$ cat src/rtl/rf_op_seq.sv
// Single-issue sequencer for a 4x1-bit register file: reads up to two
// operands, applies AND/OR/XOR (or load-immediate) and writes the bit back.
module rf_op_seq #(
  parameter int unsigned CNT_W = 4
) (
  input  logic             clk,
  input  logic             rst_n,
  input  logic             cmd_valid,
  output logic             cmd_ready,
  input  logic [1:0]       cmd_op,
  input  logic [1:0]       cmd_src1,
  input  logic [1:0]       cmd_src2,
  input  logic [1:0]       cmd_dst,
  input  logic             cmd_imm,
  output logic [1:0]       rf_upr_1,
  output logic [1:0]       rf_upr_2,
  input  logic             rf_out_1,
  input  logic             rf_out_2,
  output logic [1:0]       rf_upr_in,
  output logic             rf_data,
  output logic             rf_WE,
  output logic             done,
  output logic             result,
  output logic [CNT_W-1:0] op_cnt
);

  typedef enum logic [1:0] {StIdle, StRead, StWrite} state_e;

  localparam logic [1:0] OpAnd = 2'b00;
  localparam logic [1:0] OpOr  = 2'b01;
  localparam logic [1:0] OpXor = 2'b10;
  localparam logic [1:0] OpLdi = 2'b11;

  state_e           r_state, w_state_d;
  logic [1:0]       r_op, r_dst;
  logic             r_a, r_b;
  logic [1:0]       r_upr_1, r_upr_2, r_upr_in;
  logic             r_data, r_we, r_done, r_result;
  logic [CNT_W-1:0] r_cnt;
  logic             w_accept;
  logic             w_alu;

  assign cmd_ready = (r_state == StIdle) && rst_n;
  assign w_accept  = cmd_valid && cmd_ready;

  // Evaluated on the live read data so the write bit is registered when
  // WRITE begins; it equals op(A, B) since A/B capture the same values.
  always_comb begin
    w_alu = 1'b0;
    unique case (r_op)
      OpAnd:   w_alu = rf_out_1 & rf_out_2;
      OpOr:    w_alu = rf_out_1 | rf_out_2;
      OpXor:   w_alu = rf_out_1 ^ rf_out_2;
      default: w_alu = 1'b0;
    endcase
  end

  always_comb begin
    w_state_d = r_state;
    unique case (r_state)
      StIdle:  if (w_accept) w_state_d = (cmd_op == OpLdi) ? StWrite : StRead;
      StRead:  w_state_d = StWrite;
      StWrite: w_state_d = StIdle;
      default: w_state_d = StIdle;
    endcase
  end

  always_ff @(posedge clk) begin
    if (!rst_n) r_state <= StIdle;
    else        r_state <= w_state_d;
  end

  always_ff @(posedge clk) begin
    if (!rst_n) begin
      r_op     <= 2'b00;
      r_dst    <= 2'b00;
      r_a      <= 1'b0;
      r_b      <= 1'b0;
      r_upr_1  <= 2'b00;
      r_upr_2  <= 2'b00;
      r_upr_in <= 2'b00;
      r_data   <= 1'b0;
      r_we     <= 1'b0;
      r_done   <= 1'b0;
      r_result <= 1'b0;
      r_cnt    <= '0;
    end else begin
      r_we   <= 1'b0;
      r_done <= 1'b0;
      unique case (r_state)
        StIdle: begin
          if (w_accept) begin
            r_op  <= cmd_op;
            r_dst <= cmd_dst;
            if (cmd_op == OpLdi) begin
              r_we     <= 1'b1;
              r_upr_in <= cmd_dst;
              r_data   <= cmd_imm;
            end else begin
              r_upr_1 <= cmd_src1;
              r_upr_2 <= cmd_src2;
            end
          end
        end
        StRead: begin
          r_a      <= rf_out_1;
          r_b      <= rf_out_2;
          r_we     <= 1'b1;
          r_upr_in <= r_dst;
          r_data   <= w_alu;
        end
        StWrite: begin
          r_result <= r_data;
          r_cnt    <= r_cnt + CNT_W'(1);
          r_done   <= 1'b1;
        end
        default: ;
      endcase
    end
  end

  assign rf_upr_1  = r_upr_1;
  assign rf_upr_2  = r_upr_2;
  assign rf_upr_in = r_upr_in;
  assign rf_data   = r_data;
  assign rf_WE     = r_we;
  assign done      = r_done;
  assign result    = r_result;
  assign op_cnt    = r_cnt;

  // Operand copies are kept for observability; the write bit already folds them in.
  logic w_unused_ops;
  assign w_unused_ops = r_a ^ r_b;

endmodule

$ cat config.mk
export PLATFORM = ihp-sg13g2
export DESIGN_NAME = rf_op_seq
export DESIGN_NICKNAME = d
export VERILOG_FILES = /design/src/rtl/rf_op_seq.sv
export SDC_FILE = /design/constraint.sdc
export NUM_CORES = 1
export LEC_CHECK = 0
export BUFFER_PORTS_ARGS = -buffer_cell sg13g2_buf_2
export CAP_MARGIN = 20
export CORE_AREA = 20 20 83 86
export DETAILED_ROUTE_END_ITERATION = 10
export DIE_AREA = 0 0 103 106
export PLACE_DENSITY = 0.71
export SETUP_SLACK_MARGIN = 0.1
export SLEW_MARGIN = 20
export SYNTH_ARGS = -nofsm -noshare
export SYNTH_HDL_FRONTEND = slang
export SYNTH_SLANG_ARGS = --single-unit
$ cat constraint.sdc
create_clock -name clk -period 1.1 [get_ports clk]
set_input_delay 0.165 -clock clk [delete_from_list [all_inputs] [get_ports clk]]
set_output_delay 0.165 -clock clk [all_outputs]
set_load 0.05 [all_outputs]
==> results.sh, run 1 <==
export IMPL_slowest_stage="dfrbpq_2"
export IMPL_path_cells="nand2b_2, nor2_2, buf_8"
export IMPL_final_common_cell="buf_2"
export IMPL_synthSimpleGateAreaFrac_pct=22.6
export IMPL_path_clk_slew_ps=60
export IMPL_power_leakage_nw=113
export IMPL_critPathMaxFanout=5
export IMPL_tightest_slew_ps=229
export IMPL_drtIter0Drc=32
export IMPL_numPortBuffers=28
export IMPL_finalCritPeriodShare_pct=84.4
export IMPL_endpoint_kind="output pin"
export IMPL_clockBufferDepth=2
export IMPL_grt_pass1_vias=711
export IMPL_most_common_layout_cells="buf_2 (33), tiehi (20), dfrbpq_1 (19)"
export IMPL_antenna_found_initial=0
export IMPL_grt_use_metal4_pct=0
export IMPL_die_w_um=103
export IMPL_dp_hpwl_mm=2.41
export IMPL_max_stage_delay_ps=220
export IMPL_pin_count=29
export IMPL_synth_area_mux_share_pct=2.19
export IMPL_cts_max_level=2
export IMPL_grt_pass1_wl_mm=4.56
export IMPL_netlist_area_sq_um=1660
export IMPL_required_ps=940
export IMPL_layout_nets=161
export IMPL_syn_avg_cell_area_sq_um=18.0
export IMPL_ant_nets=0
export IMPL_clock_skew_ps=6.97
export IMPL_synth_cell_types=23
export IMPL_finalSetupViolCount=0
export IMPL_crit_arrival_ps=760
export IMPL_yosysSeqAreaShare_pct=59.1
export IMPL_dpl_instance_area_sq_um=2050
export IMPL_start_util_pct=43.9
export IMPL_cts_sinks=20
export IMPL_synth_compound_area_share_pct=9.31
export IMPL_crit_type="reg -> out"
export IMPL_hold_viol_final=0
export IMPL_cts_tree="built"
export IMPL_drv_fanout=0
export IMPL_rsz0062_at_grt="yes"
export IMPL_outcome="finished, final reports clean"
export IMPL_dr_total_vias=732
export IMPL_grt_util_metal3_pct=5.56
export IMPL_dr_pass1_iters=4
export IMPL_synth_xor_area_share_pct=4.38
export IMPL_maxSlewViolCount=0
export IMPL_fp_coreArea_sq_um=3770
export IMPL_max_cap_violations=0
export IMPL_ctsRootBufferMaster="buf_2"
export IMPL_grt_usage_pct=4.05
export IMPL_period_minus_slack_ps=928
export IMPL_grt_max_degree=9
export IMPL_crit_family="simple AND/OR/NAND/NOR gates"
export IMPL_syn_inst=92
export IMPL_syn_to_final_growth_pct=28.0
export IMPL_diodes=0
export IMPL_final_area_sq_um=2120
export IMPL_cts_made_buffers=5
export IMPL_ys_ff_latch=20
export IMPL_drive_gt1_share_pct=27.6
export IMPL_wl_per_cell_um=20.9
export IMPL_start_kind="flop"
export IMPL_insertion_delay_ps=190
export IMPL_die_y_um=106
export IMPL_taps=0
export IMPL_grt_busiest_layer="Metal2"
export IMPL_yosysWarnings=1
export IMPL_place_congestion=0.509
export IMPL_finalSetupTns_ps=0
export IMPL_slew_headroom_pct=90.9
export IMPL_peakVddDrop_v=0.00293
export IMPL_synth_comb_area_leader="simple AND/OR/NAND/NOR gates"
export IMPL_die_area_sq_um=10900
export IMPL_wl_mm=3.03
export IMPL_whs_ps=134
export IMPL_overflow=0
export IMPL_crit_buf_inv=1
export IMPL_rows=16
export IMPL_max_freq_mhz=1080
export IMPL_post_route_drc_count=0
export IMPL_viasPerCell=5.05
export IMPL_min_path_type="in -> reg"
export IMPL_gr_usage_metal2_pct=11.5
export IMPL_p_per_area_nw_per_um2=678
synth_stat cells:
master	number	area [sq um]
o21ai_1	4	36.3
a221oi_1	1	14.5
a21o_1	1	12.7
nand3_1	1	9.07
nand4_1	2	21.8
and2_1	2	18.1
dfrbpq_1	20	980
inv_1	3	16.3
nor3_2	1	16.3
xor2_1	3	43.5
xnor2_1	2	29.0
mux2_1	2	36.3
nand2b_1	5	45.4
buf_2	1	9.07
nor2_1	9	65.3
nor4_2	1	21.8
nor2b_2	1	12.7
buf_1	1	7.26
nand2b_2	1	14.5
a21oi_1	10	90.7
tiehi	1	7.26
nor3_1	2	18.1
nand2_1	18	131
per-layer routing:
layer / up-vias / wire length, um
Metal1: 406 / -
Metal2: 310 / 1820
Metal3: 16 / 1160
Metal4: 0 / 52
Metal5: - / 0
final timing paths:
check	cells past startpoint	to	slack (ps)	start
max reg2reg	4	op_cnt[3]	180	r_state[0]
min	3	rf_upr_1[1]	130	cmd_src1[1]
min reg2reg	2	rf_upr_1[1]	300	rf_upr_1[1]
max	3	cmd_ready	170	r_state[1]
worst reg2reg max path, delay by kind of cell (launching register included):
kind             cells  stage delay (ps)
AND/OR/NAND/NOR      3              390
XOR/XNOR             1              120
flip-flops           1              290
per-stage QoR:
step	setup WS, ps	utilization, %	power [W]	std cells
after detailed placement	108	54.2	0.00121	139
after global placement	188	54.2	0.00120	139
after floorplan	242	-	0.00115	111
after CTS	101	55.6	0.00144	144
final	172	56.2	0.00144	145
after global routing	97.5	56.2	0.00149	145
where the power goes:
part           internal (W)  switching [W]
Sequential          0.00102      0.0000158
Clock             0.0000905       0.000149
Combinational     0.0000605       0.000102
cell type report:
type                       count  area, sq um
fill                         213         1650
sequential                    20          982
multi-input combinational     66          640
timing repair buffer          31          292
tie                           20          145
clock buffer                   5         45.4
inverter                       3         16.3
cell families after synthesis:
| kind of cell | after synthesis |
|---|---|
| compound gates | 16 |
| xor+xnor | 5 |
| buf+inv | 5 |
| flops | 20 |
| mux | 2 |
| other cells | 1 |
| simple gates | 43 |
registers in the layout (all words and copies together), names as in the netlist, 2 cells and up:
| signal | count |
|---|---|
| rf_upr_2 | 2 |
| r_state | 2 |
| op_cnt | 4 |
| rf_upr_in | 2 |
| r_dst | 2 |
| r_op | 2 |
| rf_upr_1 | 2 |
repair_timing:
action                                  4_1_cts  5_1_grt
resized for setup                             2        3
setup buffers                                 0        1
pin swaps                                     0        1
endpoints found under the setup margin        3        5
hold buffers                                  0        0
endpoints found under the hold margin         0        0
Note: power is estimated with default switching activity, not from simulation.
==> run 2, diff against run 1 <==
- clock period: 1.1 -> 0.9 ns (I/O delays scaled with it)
==> run 2 against run 1 <==
Compared with the run above:
- first-iteration DRC count increased by 63%
- wire length grew 9.1%
- critical path depth up 3
- cell count is 9.0% higher
- critical endpoint is now r_dst[1]
- sequential cell count is the same
- clock power rose by 41%
- critical path type is now reg -> reg
- largest power group unchanged
==> results.sh, run 2 (synthesized netlist as in run 1, its figures left out) <==
export IMPL_period_minus_slack_ps=884
export IMPL_taps=0
export IMPL_wl_mm=3.31
export IMPL_clockBufferDepth=2
export IMPL_cts_tree="built"
export IMPL_ctsRootBufferMaster="buf_2"
export IMPL_maxSlewViolCount=0
export IMPL_grt_pass1_vias=787
export IMPL_drive_gt1_share_pct=41.1
export IMPL_path_clk_slew_ps=60
export IMPL_min_path_type="in -> reg"
export IMPL_power_leakage_nw=103
export IMPL_tightest_slew_ps=190
export IMPL_dp_cells=141
export IMPL_cts_max_level=2
export IMPL_seqPwrFrac_pct=68.6
export IMPL_ctsHoldBuffers=0
export IMPL_start_util_pct=43.9
export IMPL_endpoint_kind="flop"
export IMPL_crit_type="reg -> reg"
export IMPL_numPortBuffers=28
export IMPL_hold_path_depth=3
export IMPL_whs_ps=97.3
export IMPL_post_route_drc_count=0
export IMPL_drtIter0Drc=52
export IMPL_pin_count=29
export IMPL_max_freq_mhz=1130
export IMPL_p_per_area_nw_per_um2=784
export IMPL_overflow=0
export IMPL_reg2reg_depth=6
export IMPL_cts_sinks=20
export IMPL_outcome="finished, final reports clean"
export IMPL_register_area_sq_um=985
export IMPL_drv_fanout=0
export IMPL_r2r_end="r_dst[1]"
export IMPL_die_w_um=103
export IMPL_critPathMaxFanout=8
export IMPL_r2r_slack_ps=20
export IMPL_clock_skew_ps=6.59
export IMPL_worstHoldStart="cmd_src2[1]"
export IMPL_fp_coreArea_sq_um=3770
export IMPL_fin_cells=158
export IMPL_slew_headroom_pct=92.4
export IMPL_r2r_start="r_state[1]"
export IMPL_nFillCells=194
export IMPL_peakVddDrop_v=0.00559
export IMPL_hold_path_end="rf_upr_2[1]"
export IMPL_clkPwrFrac_pct=18.3
export IMPL_hold_viol_final=0
export IMPL_crit_arrival_ps=950
export IMPL_grt_usage_pct=4.42
export IMPL_cts_made_buffers=5
export IMPL_most_common_layout_cells="buf_2 (33), tiehi (20), dfrbpq_1 (17)"
export IMPL_switching_share_pct=19.0
export IMPL_dr_total_vias=748
export IMPL_multiInputGateArea_sq_um=713
export IMPL_ant_nets=0
export IMPL_pwr_share_comb_pct=13.1
export IMPL_grt_max_degree=9
export IMPL_die_area_sq_um=10900
export IMPL_final_common_cell="buf_2"
export IMPL_final_area_sq_um=2360
export IMPL_wl_per_cell_um=20.9
export IMPL_rows=16
export IMPL_grt_pass1_wl_mm=5.01
export IMPL_rsz0062_at_grt="yes"
export IMPL_diodes=0
export IMPL_total_power_w=0.00185
export IMPL_viasPerCell=4.73
export IMPL_syn_to_final_growth_pct=42.3
export IMPL_place_congestion=0.510
export IMPL_dr_pass1_iters=4
export IMPL_layout_nets=171
export IMPL_finalSetupViolCount=0
export IMPL_required_ps=970
export IMPL_start_kind="flop"
export IMPL_internal_power_w=0.00150
export IMPL_largest_register_ffs=4
export IMPL_netSwitchingPower_w=0.000351
export IMPL_insertion_delay_ps=190
export IMPL_die_y_um=106
export IMPL_dp_hpwl_mm=2.49
export IMPL_antenna_found_initial=0
export IMPL_finalCritPeriodShare_pct=98.2
export IMPL_max_cap_violations=0
export IMPL_dpl_instance_area_sq_um=2070
run 2: changes by cell type in the layout (fill, tap and decap cells not counted), sizes merged:
cell,change
buf,+13
run 2: final cells by class:
class,instances,area share [%]
timing repair buffer,41,18.2
clock buffer,8,2.85
sequential,20,41.8
tie,20,6.16
multi-input combinational,66,30.3
inverter,3,0.770
run 2: metal layers:
metal	track usage [%]	wire (um)	vias to the layer above
Metal1	-	-	431
Metal2	12.0	1960	313
Metal3	6.52	1340	4
Metal4	0	7	0
Metal5	0	0	-
run 2: per-stage QoR:
| stage | utilization [%] | setup slack [ps] | setup TNS, ps |
|---|---|---|---|
| after floorplan | - | 87.7 | 0 |
| after global placement | 54.8 | 46.6 | 0 |
| after detailed placement | 54.8 | 10.9 | 0 |
| after CTS | 59.5 | 29.9 | 0 |
| after global routing | 62.5 | -31.2 | -136 |
| final | 62.5 | 15.9 | 0 |
run 2: how the worst max path moves through the flow:
stage	startpoint	endpoint	cells after the start
2_1_floorplan	r_state[1]	rf_upr_1[0]	4
3_3_place_gp	rst_n	rf_data	5
3_5_place_dp	rst_n	r_op[0]	5
4_1_cts	r_state[1]	cmd_ready	3
5_1_grt	r_state[1]	rf_upr_1[1]	5
6_report	r_state[1]	r_dst[1]	6
run 2: critical path: stages, from the launching register on:
cell      delay [ps]
dfrbpq_2         200
nand2b_2         130
buf_1             90
nor3_2            90
buf_8            110
nand2b_1          90
a21oi_2           50
run 2: power by group through the flow:
stage	logic [W]	clock network (W)	registers, W
floorplan	0.0000842	0	0.00133
global placement	0.000190	0	0.00129
detailed placement	0.000194	0	0.00129
CTS	0.000221	0.000349	0.00127
global route	0.000262	0.000384	0.00127
finish	0.000243	0.000338	0.00127
run 2: what timing repair did:
item	CTS	global route
pin swaps	11	10
endpoints found under the setup margin	14	17
setup buffers	3	6
gates resized for setup	15	14
cloned	0	0
==> run 3, diff against run 2 <==
- CELL_PAD_IN_SITES_DETAIL_PLACEMENT: unset -> 1
- CELL_PAD_IN_SITES_GLOBAL_PLACEMENT: unset -> 2
- CORE_AREA: 20 20 83 86 -> unset
- CORE_ASPECT_RATIO: unset -> 0.8
- CORE_MARGIN: unset -> 20
- CORE_UTILIZATION: unset -> 33
- DIE_AREA: 0 0 103 106 -> unset
- PLACE_DENSITY: 0.71 -> 0.82
==> run 3 against run 2 <==
Compared with the run above:
- sequential cell count stayed put
- die area increased by 13%
- via count up 8.6%
- core utilization shrank 12 points
- combinational power grew 2%
- clock power is 34% higher
- setup slack lost 5.3 ps
- fmax fell by 0.60%
- register-to-register slack about the same
- critical endpoint is now rf_upr_1[0]
- largest power group unchanged
==> results.sh, run 3 (synthesized netlist as in run 1, its figures left out) <==
export IMPL_max_stage_delay_ps=190
export IMPL_gr_usage_metal2_pct=12.6
export IMPL_finalSetupViolCount=0
export IMPL_grt_pass1_wl_mm=5.90
export IMPL_grt_pass1_vias=922
export IMPL_layout_nets=178
export IMPL_p_per_area_nw_per_um2=821
export IMPL_hold_path_depth=3
export IMPL_largest_register_ffs=4
export IMPL_die_area_sq_um=12300
export IMPL_rsz0062_at_grt="yes"
export IMPL_grt_busiest_layer="Metal2"
export IMPL_viasPerCell=4.92
export IMPL_slew_headroom_pct=92.9
export IMPL_final_area_sq_um=2400
export IMPL_antenna_found_initial=0
export IMPL_wl_mm=3.68
export IMPL_required_ps=960
export IMPL_maxSlewViolCount=0
export IMPL_switching_share_pct=18.9
export IMPL_path_clk_slew_ps=40
export IMPL_clkPwrFrac_pct=22.9
export IMPL_cts_sinks=20
export IMPL_finalCritPeriodShare_pct=98.8
export IMPL_max_freq_mhz=1120
export IMPL_crit_arrival_ps=950
export IMPL_internal_power_w=0.00160
export IMPL_insertion_delay_ps=190
export IMPL_grt_max_degree=9
export IMPL_dp_hpwl_mm=2.76
export IMPL_start_kind="flop"
export IMPL_hold_viol_final=0
export IMPL_r2r_slack_ps=10
export IMPL_drtIter0Drc=26
export IMPL_power_leakage_nw=143
export IMPL_crit_buf_inv=2
export IMPL_nFillCells=339
export IMPL_grt_util_metal3_pct=6.02
export IMPL_die_y_um=103
export IMPL_fin_util_pct=50.5
export IMPL_critPathMaxFanout=8
export IMPL_path_cells="nand2b_2, buf_4, nor4_2, buf_8, nand2_2, o21ai_1"
export IMPL_period_minus_slack_ps=889
export IMPL_ant_nets=0
export IMPL_r2r_start="r_state[1]"
export IMPL_ctsRootBufferMaster="buf_4"
export IMPL_final_common_cell="buf_2"
export IMPL_worstHoldStart="cmd_src2[0]"
export IMPL_grt_usage_pct=4.45
export IMPL_register_area_sq_um=983
export IMPL_netSwitchingPower_w=0.000372
export IMPL_hold_path_end="rf_upr_2[0]"
export IMPL_critical_path_depth=6
export IMPL_pin_count=29
export IMPL_r2r_end="rf_upr_1[0]"
export IMPL_numPortBuffers=28
export IMPL_crit_type="reg -> reg"
export IMPL_cts_tree="built"
export IMPL_rows=16
export IMPL_pwr_share_comb_pct=12.6
export IMPL_fp_coreArea_sq_um=4760
export IMPL_multiInputGateArea_sq_um=682
export IMPL_drive_gt1_share_pct=36.4
export IMPL_tightest_slew_ps=179
export IMPL_endpoint_kind="flop"
export IMPL_diodes=0
export IMPL_outcome="finished, final reports clean"
export IMPL_clockBufferDepth=2
export IMPL_most_common_layout_cells="buf_2 (32), tiehi (20), dfrbpq_1 (18)"
export IMPL_reg2reg_depth=6
export IMPL_max_cap_violations=0
export IMPL_overflow=0
export IMPL_slowest_stage="dfrbpq_2"
export IMPL_post_route_drc_count=0
export IMPL_die_w_um=119
export IMPL_wl_per_cell_um=22.3
export IMPL_cts_max_level=2
export IMPL_seqPwrFrac_pct=64.5
export IMPL_place_congestion=0.487
export IMPL_drv_fanout=0
export IMPL_syn_to_final_growth_pct=45.0
export IMPL_crit_family="simple AND/OR/NAND/NOR gates"
export IMPL_finalSetupTns_ps=0
export IMPL_clock_skew_ps=3.18
export IMPL_taps=0
export IMPL_min_path_type="in -> reg"
export IMPL_ctsHoldBuffers=0
export IMPL_dr_pass1_iters=4
export IMPL_peakVddDrop_v=0.00380
export IMPL_start_util_pct=34.8
export IMPL_dr_total_vias=812
export IMPL_grt_use_metal4_pct=0
export IMPL_dpl_instance_area_sq_um=2100
export IMPL_cts_made_buffers=5
## run 3: cell count changes in the layout (fill, tap and decap cells not counted), moves of 4 or more
cell / previous run / this run
nand2_1: 6 / 11
nand2_2: 12 / 7
buf_1: 10 / 14
buf_4: 2 / 6
## run 3: metrics by stage
stage / hold WS (ps) / total power [W] / cells / setup slack (ps)
after floorplan: 222 / 0.00141 / 111 / 87.7
after global placement: 282 / 0.00148 / 143 / 56.7
after detailed placement: 286 / 0.00149 / 143 / 44.2
after CTS: 102 / 0.00197 / 162 / 28.4
after global routing: 96.6 / 0.00205 / 165 / -41.6
final: 108 / 0.00197 / 165 / 10.6
## run 3: worst max-delay path by stage
stage                from     endpoint  slack, ps
4_1_cts        r_state[1]    cmd_ready         30
6_report       r_state[1]  rf_upr_1[0]         10
2_1_floorplan  r_state[1]  rf_upr_1[0]         90
3_5_place_dp        rst_n      rf_data         40
3_3_place_gp        rst_n      rf_data         60
5_1_grt        r_state[1]  rf_upr_1[0]        -40
## run 3: timing repair
item / 4_1_cts / 5_1_grt
gates cloned: 0 / 0
setup endpoints to repair: 14 / 19
pin swaps: 3 / 7
resized for setup: 7 / 13
setup buffers: 11 / 3
## run 3: layer usage
layer   vias to the layer above  share of wire (%)  wire length, um
Metal4                        0                1.6               60
Metal1                      444                  -                -
Metal2                      358                 61             2260
Metal5                        -                  0                0
Metal3                       10                 37             1370
## run 3: layout make-up
cell class                 count  share of cell area [%]
timing repair buffer          48                    19.9
multi-input combinational     66                    28.4
inverter                       3                   0.755
tie                           20                    6.04
clock buffer                   8                    3.93
sequential                    20                    40.9
## run 3: worst register-to-register path, stage delays in order (launching register included)
cell and delay [ps]:
dfrbpq_2 190, nand2b_2 110, buf_4 90, nor4_2 150
buf_8 140, nand2_2 50, o21ai_1 40
## run 3: power by group through the flow
stage | sequential (W) | combinational, W | clock (W)
detailed placement | 0.00129 | 0.000204 | 0
global route | 0.00127 | 0.000270 | 0.000505
finish | 0.00127 | 0.000249 | 0.000452
CTS | 0.00127 | 0.000233 | 0.000465
global placement | 0.00129 | 0.000198 | 0
floorplan | 0.00133 | 0.0000842 | 0
